===== src/rtl/hsiao2_64_pkg.sv =====
// Shared constants for the Hsiao (72,64) SEC-DED encoder/decoder pair.
// H_COL[j] holds the check rows covered by data bit j; index 0 of each column is chk[0].
package hsiao2_64_pkg;

  localparam int DATA_W = 64;
  localparam int CHK_W  = 8;
  localparam int CODE_W = 72;

  // All 56 weight-3 columns plus eight weight-5 columns at j%8==3, chosen so
  // that every row covers exactly 26 data bits.
  localparam logic [0:CHK_W-1] H_COL [0:DATA_W-1] = '{
    8'hC4, 8'hE0, 8'hD0, 8'hBC, 8'hC8, 8'hC2, 8'hC1, 8'hB0,
    8'hA8, 8'hA4, 8'hA2, 8'h5E, 8'hA1, 8'h98, 8'h94, 8'h92,
    8'h91, 8'h8C, 8'h8A, 8'h2F, 8'h89, 8'h86, 8'h85, 8'h83,
    8'h70, 8'h68, 8'h64, 8'h97, 8'h62, 8'h61, 8'h58, 8'h54,
    8'h52, 8'h51, 8'h4C, 8'hCB, 8'h4A, 8'h49, 8'h46, 8'h45,
    8'h43, 8'h38, 8'h34, 8'hE5, 8'h32, 8'h31, 8'h2C, 8'h2A,
    8'h29, 8'h26, 8'h23, 8'hF2, 8'h1C, 8'h1A, 8'h19, 8'h16,
    8'h15, 8'h13, 8'h0E, 8'h79, 8'h0D, 8'h0B, 8'h07, 8'h25
  };

  typedef enum logic [1:0] {
    BUF_EMPTY = 2'd0,
    BUF_ONE   = 2'd1,
    BUF_TWO   = 2'd2
  } buf_state_t;

endpackage


===== src/rtl/hsiao2_64_chkgen.sv =====
// Combinational check-bit generator: chk = data * H. Also usable as the
// data half of a syndrome computation.
module hsiao2_64_chkgen
  import hsiao2_64_pkg::*;
(
  input  logic [0:DATA_W-1] data,
  output logic [0:CHK_W-1]  chk
);

  always_comb begin
    chk = '0;
    for (int j = 0; j < DATA_W; j++) begin
      chk = chk ^ (data[j] ? H_COL[j] : '0);
    end
  end

endmodule


===== src/rtl/hsiao2_64_enc.sv =====
// Streaming Hsiao (72,64) encoder with per-word error injection, a 2-entry
// skid buffer on the output and a saturating delivered-word counter.
module hsiao2_64_enc
  import hsiao2_64_pkg::*;
#(
  parameter int CNT_W = 16
) (
  input  logic              clk,
  input  logic              reset_n,
  input  logic              enable,
  input  logic              i_valid,
  output logic              o_ready,
  input  logic [0:DATA_W-1] i_data,
  input  logic [0:CODE_W-1] i_inj_mask,
  output logic              o_valid,
  input  logic              i_ready,
  output logic [0:CODE_W-1] o_code,
  output logic [CNT_W-1:0]  o_word_cnt,
  output logic [1:0]        o_dbg_state
);

  // Handshake: a word moves when valid and ready are both high at a rising
  // edge with enable high; valid never waits on ready, and o_ready is a flop.
  buf_state_t        state_q, state_d;
  logic [0:CODE_W-1] main_q, main_d;
  logic [0:CODE_W-1] skid_q, skid_d;
  logic              ready_q, ready_d;
  logic [CNT_W-1:0]  cnt_q, cnt_d;

  logic [0:CHK_W-1]  chk;
  logic [0:CODE_W-1] new_code;
  logic              it, ot;

  hsiao2_64_chkgen u_chkgen (
    .data (i_data),
    .chk  (chk)
  );

  // Mask goes on after check generation so check bits describe clean data.
  assign new_code = {i_data, chk} ^ i_inj_mask;

  assign it = enable & i_valid & ready_q;
  assign ot = enable & (state_q != BUF_EMPTY) & i_ready;

  always_comb begin
    state_d = state_q;
    main_d  = main_q;
    skid_d  = skid_q;
    cnt_d   = cnt_q;
    case (state_q)
      BUF_EMPTY: begin
        if (it) begin
          main_d  = new_code;
          state_d = BUF_ONE;
        end
      end
      BUF_ONE: begin
        if (it && !ot) begin
          skid_d  = new_code;
          state_d = BUF_TWO;
        end else if (!it && ot) begin
          state_d = BUF_EMPTY;
        end else if (it && ot) begin
          main_d = new_code;
        end
      end
      BUF_TWO: begin
        if (ot) begin
          main_d  = skid_q;
          state_d = BUF_ONE;
        end
      end
      default: state_d = BUF_EMPTY;
    endcase
    ready_d = (state_d != BUF_TWO);
    if (ot && (cnt_q != '1)) cnt_d = cnt_q + 1'b1;
  end

  always_ff @(posedge clk) begin
    if (!reset_n) begin
      state_q <= BUF_EMPTY;
      main_q  <= '0;
      skid_q  <= '0;
      ready_q <= 1'b0;
      cnt_q   <= '0;
    end else begin
      state_q <= state_d;
      main_q  <= main_d;
      skid_q  <= skid_d;
      ready_q <= ready_d;
      cnt_q   <= cnt_d;
    end
  end

  assign o_ready     = ready_q;
  assign o_valid     = (state_q != BUF_EMPTY);
  assign o_code      = main_q;
  assign o_word_cnt  = cnt_q;
  assign o_dbg_state = state_q;

endmodule


===== config.mk =====
export PLATFORM = asap7
export DESIGN_NAME = hsiao2_64_enc
export DESIGN_NICKNAME = d
export VERILOG_FILES = /design/src/rtl/hsiao2_64_pkg.sv /design/src/rtl/hsiao2_64_chkgen.sv /design/src/rtl/hsiao2_64_enc.sv
export SDC_FILE = /design/constraint.sdc
export NUM_CORES = 1
export LEC_CHECK = 0
export ABC_AREA = 0
export BUFFER_PORTS_ARGS = -buffer_cell BUFx2_ASAP7_75t_R
export CAP_MARGIN = 10
export CORE_MARGIN = 1
export CORE_UTILIZATION = 30
export CORNER = WC
export DETAILED_ROUTE_END_ITERATION = 7
export PLACE_DENSITY_LB_ADDON = 0.25
export SYNTH_ARGS = -nofsm -noshare
export SYNTH_HDL_FRONTEND = slang
export SYNTH_SLANG_ARGS = --single-unit

===== constraint.sdc =====
# times in ps, capacitances in fF
create_clock -name clk -period 720 [get_ports clk]
set_input_delay 144 -clock clk [delete_from_list [all_inputs] [get_ports clk]]
set_output_delay 144 -clock clk [all_outputs]
set_load 5 [all_outputs]

==> reports/summary.txt, run 1 <==
outcome = complete, no violations
initial DRC count = 166
Critical Path AT = 676 ps
kind of critical path = reg -> reg
WL M3 = 1730 um
# diodes = 0
Synth cell types = 31
data required time of the worst path = 814 ps
M3 usage = 0.149
worst skew pair latency = 119 ps
cells after synthesis = 1186
final hold violation count = 0
Reg-to-Reg End = o_word_cnt[13]
Sw Share = 0.268
RSZ-0062 raised after global routing = no
maxcap violations = 0
HP Class = reg -> reg
PD cells = 4240 nW/um^2
PortBufs = 232
Slew headroom = 0.201
Num CTS Buffers = 17
sequential area share after synthesis = 0.316
Worst-Margin Slew = 256 ps
vias after detailed routing = 9823
clock share of power = 0.364
vias per cell = 6.96
Routed Antenna Nets = 0
reg2reg path depth = 8
M2 wire length = 1580 um
fmax = 1.72 GHz
TritonCTS clock tree = built
die area = 595 um^2
register bit total from synthesis = 163
final wirelength = 3850 um
hold path cells = 1
Post-Syn Area = 150 um^2
layout cell share with drive strength beyond 1 = 0.522
Reg power frac = 0.325
CTS max path bufs = 2
Final Net Count = 1376
first-pass GRT wire length = 5590 um
VDD IR-drop max = 1220 uV
Syn Nets = 1327
Non-Filler Instances = 1412
commonest non-fill, non-tap cell in the layout = BUFx2
IO Count = 233
Overflow after GRT = 0
post-route minimum period = 582 ps
clock root cell = BUFx8
Crit Path Max Fanout = 8
Yosys Warn Count = 1
vias in the first global route = 9287
Die W = 24.4 um
P_int = 0.000509 W
area delta synth->final = 9.65%
routed wl M4 = 354 um
hold_sp = o_word_cnt[15]
Rows = 82
RD Place Congestion = 0.540
total negative setup slack = 0 ps
Setup Viol. Count Final = 0
total track usage = 0.0798
crit path from = o_word_cnt[5]
Avg Cell Area, Syn = 0.127 um^2
startpoint types = register
Worst Hold End = o_word_cnt[15]
Die H = 24.4 um
commonest cells after routing, fill and taps aside = 239 x BUFx2, 163 x DFFHQNx1, 148 x AO21x1
Leak Pwr = 2080 nW
dpl ws = 125 ps
Post-Place Cells = 1380
fin crit share = 0.808
CTS Sinks = 163
Final HPWL DP = 2840 um
post-cts sizing count = 0
Initial Utilization = 0.304
GR peak layer = M2
largest net degree at the start of global routing = 80
DRC Markers = 0
Layout Utilization = 0.333
net switching power = 0.000188 W
setup bufs post-CTS = 0
first-pass iteration count of the detailed router = 4
fin. max-slew vios = 0
crit path capture type = register
Worst R2R Start = o_word_cnt[5]
clock slew at reported path FFs = 20 ps
GR Layer Usage M2 = 0.174
DR WL/cell = 2.72 um
R2R setup slack = 138 ps
final setup margin = 138 ps
CTS Hold Bufs = 0
Final Skew = 9.63 ps
Core Region = 495 um^2
M4 usage = 0.0404
combinational share of power = 0.310
H-tree levels = 4
-- routing by layer --
layer  vias to the layer above  part of all wire
M1                        3841                 -
M2                        5333              0.41
M3                         492              0.45
M4                         157             0.092
M5                           0             0.048
M6                           0                 0
M7                           -                 0
-- kinds of logic (layout without fill, tap and decap cells) --
logic type | after synthesis | count (layout) | share of synthesized area
flip-flops | 163 | 163 | 0.316
AO/OA/AOI/OAI | 300 | 300 | 0.204
buffers and inverters | 312 | 374 | 0.135
XOR/XNOR | 211 | 211 | 0.225
AND/OR/NAND/NOR | 200 | 200 | 0.120
-- final cells by class --
type,count,area (um^2)
fillers,2334,330
multi-input cells,711,82.6
flip-flops and latches,163,47.5
repair buffers,246,18.4
clock buffers,23,6.60
well taps,164,4.78
inverters,96,4.20
clock inverters,9,0.787
-- how the worst max path moves through the flow --
stage | endpoint | slack [ps] | cells after the start
after CTS | o_word_cnt[13] | 138 | 8
after floorplan | o_word_cnt[13] | 125 | 10
final | o_word_cnt[13] | 138 | 8
after global routing | o_word_cnt[13] | 118 | 8
after global placement | o_word_cnt[13] | 131 | 8
after detailed placement | o_word_cnt[13] | 125 | 8
-- state kept, by name, summed over array words and instances, names as in the netlist --
signal,count
o_code,72
skid_q,72
o_word_cnt,16
o_dbg_state,2
o_ready,1
-- stage by stage --
| step | total power (W) | area (um^2) | hold slack (ps) |
|---|---|---|---|
| final | 0.000699 | 165 | 86.1 |
| after global routing | 0.000724 | 165 | 92.4 |
| after CTS | 0.000708 | 165 | 87.8 |
| after detailed placement | 0.000453 | 158 | 87.6 |
| after global placement | 0.000453 | 158 | 86.5 |
| after floorplan | 0.000418 | 150 | 81.1 |
-- critical path, stage by stage, from the launching register on --
cell and delay, ps:
DFFHQNx1 98, OR5x1 58, NOR3x1 35, OR5x2 104, OR2x6 50, OR3x1 75
OR4x1 76, NAND2x1 20, OA211x2 41
-- power by group through the flow --
stage / combinational [W] / sequential, W / clock (W)
floorplan: 0.000185 / 0.000234 / 0
global placement: 0.000219 / 0.000234 / 0
detailed placement: 0.000219 / 0.000234 / 0
CTS: 0.000220 / 0.000227 / 0.000261
global route: 0.000227 / 0.000228 / 0.000269
finish: 0.000217 / 0.000228 / 0.000255
-- cell usage after synthesis --
library cell,count,share of area
AND3x2,1,0.00068
BUFx2,210,0.10
XOR2x2,78,0.083
AO21x1,149,0.087
AO211x2,1,0.0016
NAND3x1,1,0.0011
NAND2x2,1,0.00097
OR2x4,1,0.00078
AND5x1,1,0.00078
OR5x1,1,0.00078
AND3x1,18,0.010
BUFx3,1,0.00058
OR4x1,2,0.0014
NOR3x1,1,0.0011
AOI21x1,2,0.0016
INVx1,96,0.028
BUFx5,1,0.00078
XNOR2x2,133,0.14
OAI21x1,4,0.0031
NOR2x1,76,0.044
OR2x2,2,0.0012
DFFHQNx1,163,0.32
OA21x2,2,0.0014
OR3x1,5,0.0029
OR2x6,1,0.0012
OR5x2,1,0.00087
OR4x2,2,0.0016
OA211x2,142,0.11
BUFx6f,4,0.0039
NAND2x1,79,0.046
AND2x2,7,0.0041
Power figures use the tool's default switching activity.
==> run 2, diff against run 1 <==
Clock period 720 ps to 580 ps, I/O delays scaled along.
==> run 2 against run 1 <==
Clock skew fell by 0.61 ps. Largest power group unchanged. Worst setup slack got worse by 92 ps. Largest cell class unchanged. Total power rose by 26%.
==> reports/summary.txt, run 2 (synthesis results as in run 1) <==
outcome = complete, no violations
Critical Path AT = 626 ps (-49 ps)
Worst Hold End = skid_q[24]
hold path cells = 3 (+2)
Layout Utilization = 0.338 (+0.00468)
routed wl M4 = 356 um (+0.56%)
post-route minimum period = 534 ps (-48.2 ps)
TritonCTS clock tree = built
total track usage = 0.0804 (+0.000629)
# fillers = 2327 (-0.30%)
Initial Utilization = 0.304 (unchanged)
final wirelength = 3910 um (+1.7%)
clock slew at reported path FFs = 19 ps (about the same)
VDD IR-drop max = 1870 uV (+53%)
initial DRC count = 173 (+4.2%)
hold_sp = i_inj_mask[24]
setup bufs post-CTS = 0 (unchanged)
CTS max path bufs = 2 (unchanged)
die area = 595 um^2 (unchanged)
DR WL/cell = 2.73 um (+0.20%)
Final HPWL DP = 2950 um (+3.8%)
CTS Sinks = 163 (unchanged)
fin. max-slew vios = 0 (unchanged)
Core Region = 495 um^2 (unchanged)
Final Net Count = 1399 (+1.7%)
CTS Hold Bufs = 0 (unchanged)
Final Skew = 9.02 ps (-0.610 ps)
# diodes = 0 (unchanged)
post-cts sizing count = 0 (unchanged)
Worst-Margin Slew = 226 ps (-29.9 ps)
fmax = 1.87 GHz (+9.0%)
vias per cell = 6.97 (+0.17%)
worst skew pair latency = 118 ps (about the same)
DRC Markers = 0 (unchanged)
first-pass GRT wire length = 5630 um (+0.59%)
IO Count = 233 (unchanged)
M2 wire length = 1620 um (+2.1%)
total negative setup slack = 0 ps (unchanged)
commonest non-fill, non-tap cell in the layout = BUFx2
Post-Place Cells = 1403 (+1.7%)
Slew headroom = 0.294 (+0.0935)
H-tree levels = 4 (unchanged)
Tot Pwr = 0.000881 W (+26%)
vias in the first global route = 9162 (-1.3%)
Setup Viol. Count Final = 0 (unchanged)
crit path capture type = register
final hold violation count = 0 (unchanged)
HP Class = in -> reg
WL M3 = 1740 um (+0.52%)
clock root cell = BUFx8
Die H = 24.4 um (unchanged)
kind of critical path = reg -> reg
Leak Pwr = 2130 nW (+2.6%)
startpoint types = register
PD cells = 5270 nW/um^2 (+24%)
fin crit share = 0.920 (+0.112)
commonest cells after routing, fill and taps aside = 254 x BUFx2, 163 x DFFHQNx1, 148 x AO21x1
layout cell share with drive strength beyond 1 = 0.530 (+0.00792)
largest net degree at the start of global routing = 77 (-3.8%)
Routed Antenna Nets = 0 (unchanged)
Non-Filler Instances = 1433 (+1.5%)
Rows = 82 (unchanged)
first-pass iteration count of the detailed router = 4 (unchanged)
maxcap violations = 0 (unchanged)
Worst R2R Start = o_word_cnt[7]
Num CTS Buffers = 17 (unchanged)
RD Place Congestion = 0.553 (+2.3%)
Crit Path Max Fanout = 4 (-4)
R2R setup slack = 46 ps (-92 ps)
Reg-to-Reg End = o_word_cnt[13]
area delta synth->final = 11.2%
Die W = 24.4 um (unchanged)
vias after detailed routing = 9986 (+1.7%)
data required time of the worst path = 673 ps (-141 ps)
PortBufs = 232 (unchanged)
reg2reg path depth = 8 (unchanged)
RSZ-0062 raised after global routing = no
Overflow after GRT = 0 (unchanged)
-- run 2: per-stage QoR --
stage	worst slack [ps]	hold WS (ps)	cell area, um^2
global placement	22.6	88.7	160
floorplan	1.53	81.1	150
CTS	46.0	77.2	167
finish	46.3	86.7	167
detailed placement	19.9	90.2	160
global route	31.0	77.4	167
-- run 2: how the worst max path moves through the flow --
stage | start | endpoint | slack [ps] | cells after the start
floorplan | o_word_cnt[5] | o_word_cnt[13] | 2 | 10
global placement | i_data[35] | o_code[64] | 23 | 9
detailed placement | i_data[35] | o_code[64] | 20 | 9
CTS | o_word_cnt[7] | o_word_cnt[13] | 46 | 8
global route | o_word_cnt[7] | o_word_cnt[13] | 31 | 8
finish | o_word_cnt[7] | o_word_cnt[13] | 46 | 8
-- run 2: cell type report --
type | instances | area [um^2] | area share
clock buffers | 26 | 7.35 | 0.0439
repair buffers | 269 | 20.5 | 0.122
well taps | 164 | 4.78 | 0.0286
flip-flops and latches | 163 | 47.5 | 0.284
multi-input cells | 711 | 82.6 | 0.494
clock inverters | 4 | 0.321 | 0.00192
inverters | 96 | 4.20 | 0.0251
-- run 2: power by group --
group          switching (W)  internal [W]
sequential        0.00000308      0.000279
clock               0.000114      0.000215
combinational       0.000111      0.000157
-- run 2: worst max-delay path: stages, from the launching register on --
cell      delay, ps
DFFHQNx1         91
OR5x1            56
NOR3x1           34
OR5x2            94
OR2x6            47
OR3x1            57
OR4x1            70
NAND2x1          19
OA211x2          41
-- run 2: layer usage --
layer	global-route usage	part of all wire	up-vias
M1	-	-	3885
M2	0.180	0.41	5395
M3	0.148	0.44	552
M4	0.0359	0.091	154
M5	0.0328	0.052	0
M6	0	0	0
M7	0	0	-
==> run 3, diff against run 2 <==
Settings changed: REMOVE_ABC_BUFFERS from default to 1.
==> run 3 against run 2 <==
Critical path depth unchanged. Largest power group unchanged. Clock skew up 4.1 ps. Total power up 1.7%. First-iteration DRC count up 20%.
==> reports/summary.txt, run 3 (synthesis results as in run 1) <==
Critical Path AT = 631 ps (+4 ps)
hold_sp = reset_n
post-route minimum period = 536 ps (+2.48 ps)
PD cells = 5360 nW/um^2 (+1.8%)
Initial Utilization = 0.304 (unchanged)
Final HPWL DP = 2790 um (-5.4%)
fin. max-slew vios = 0 (unchanged)
# diodes = 0 (unchanged)
commonest cells after routing, fill and taps aside = 244 x BUFx2, 163 x DFFHQNx1, 148 x AO21x1
Slew headroom = 0.262 (-0.0323)
clock root cell = BUFx8
critical-path cell list = OR5x1, NOR3x1, OR5x2, OR2x6, OR3x1, OR4x1, NAND2x1, OA211x2
setup bufs post-CTS = 0 (unchanged)
H-tree levels = 4 (unchanged)
Worst-Margin Slew = 236 ps (+10.3 ps)
Layout Utilization = 0.337 (-0.000501)
CP max stage cell = OR5x2
Die H = 24.4 um (unchanged)
R2R setup slack = 44 ps (-2 ps)
Post-Place Cells = 1394 (-0.64%)
crit path capture type = register
Final Skew = 13.2 ps (+4.15 ps)
area delta synth->final = 11.0%
Overflow after GRT = 0 (unchanged)
Top delay family on crit path = simple AND/OR/NAND/NOR gates
data required time of the worst path = 674 ps (+2 ps)
kind of critical path = reg -> reg
vias per cell = 6.94 (-0.39%)
total negative setup slack = 0 ps (unchanged)
largest net degree at the start of global routing = 84 (+9.1%)
hold_ws = 77.8 ps (-8.97 ps)
vias in the first global route = 9177 (+0.16%)
Num CTS Buffers = 17 (unchanged)
Non-Filler Instances = 1426 (-0.49%)
CTS Sinks = 163 (unchanged)
Sw Share = 0.260 (about the same)
Leak Pwr = 2130 nW (-0.23%)
Tot Pwr = 0.000896 W (+1.7%)
Final Net Count = 1390 (-0.64%)
Setup Viol. Count Final = 0 (unchanged)
outcome = complete, no violations
VDD IR-drop max = 1760 uV (-5.6%)
combinational share of power = 0.300 (-0.006)
final wirelength = 3760 um (-3.8%)
crit path from = o_word_cnt[7]
Worst R2R Start = o_word_cnt[7]
Die W = 24.4 um (unchanged)
worst skew pair latency = 123 ps (+4 ps)
Crit Path Max Fanout = 5 (+1)
fin crit share = 0.924 (+0.00428)
vias after detailed routing = 9898 (-0.88%)
Rows = 82 (unchanged)
RSZ-0062 raised after global routing = no
P_int = 0.000661 W (+1.7%)
CP max stage delay = 93 ps (about the same)
die area = 595 um^2 (unchanged)
RD Place Congestion = 0.536 (-3.0%)
maxcap violations = 0 (unchanged)
first-pass iteration count of the detailed router = 4 (unchanged)
fmax = 1.87 GHz (-0.46%)
total track usage = 0.0777 (-0.00273)
DR WL/cell = 2.64 um (-3.4%)
Routed Antenna Nets = 0 (unchanged)
clock slew at reported path FFs = 21 ps (about the same)
first-pass GRT wire length = 5440 um (-3.4%)
HP Class = in -> reg
initial DRC count = 208 (+20%)
TritonCTS clock tree = built
final hold violation count = 0 (unchanged)
IO Count = 233 (unchanged)
CTS max path bufs = 2 (unchanged)
CTS Hold Bufs = 0 (unchanged)
Core Region = 495 um^2 (unchanged)
commonest non-fill, non-tap cell in the layout = BUFx2
CP Buf/Inv Count = 0 (unchanged)
post-cts sizing count = 0 (unchanged)
net switching power = 0.000233 W (+1.7%)
layout cell share with drive strength beyond 1 = 0.527 (-0.00261)
startpoint types = register
DRC Markers = 0 (unchanged)
clock share of power = 0.385 (+0.012)
PortBufs = 232 (unchanged)
Reg power frac = 0.315 (-0.005)
## run 3: changes by cell type in the layout (fill, tap and decap cells not counted), sizes merged
cell	before	now
BUF	295	286
INV	100	102
## run 3: final timing paths
| check | to | cells past startpoint |
|---|---|---|
| min reg2reg | o_word_cnt[15] | 1 |
| min | o_word_cnt[6] | 2 |
| max reg2reg | o_word_cnt[13] | 8 |
| max | o_word_cnt[13] | 8 |
## run 3: layer usage
layer  track usage  vias up  routed length, um
M1               -     3869                  -
M2           0.175     5343               1560
M3           0.144      527               1710
M4          0.0329      159                319
M5          0.0294        0                176
M6               0        0                  0
M7               0        -                  0
## run 3: layout make-up
cell class	count	area (um^2)
inverters	96	4.20
repair buffers	260	19.7
well taps	164	4.78
flip-flops and latches	163	47.5
clock buffers	26	7.63
fillers	2323	328
multi-input cells	711	82.6
clock inverters	6	0.539
## run 3: power by group through the flow
stage               logic [W]  clock network (W)  registers [W]
floorplan            0.000212                  0       0.000290
global placement     0.000272                  0       0.000290
detailed placement   0.000272                  0       0.000290
CTS                  0.000272           0.000352       0.000282
global route         0.000281           0.000362       0.000282
finish               0.000269           0.000345       0.000282
## run 3: per-stage QoR
step                setup WS, ps  area (um^2)
finish                      43.8          167
global route                31.2          167
CTS                         42.6          167
detailed placement          25.1          159
global placement            26.4          159
floorplan                   -594          134
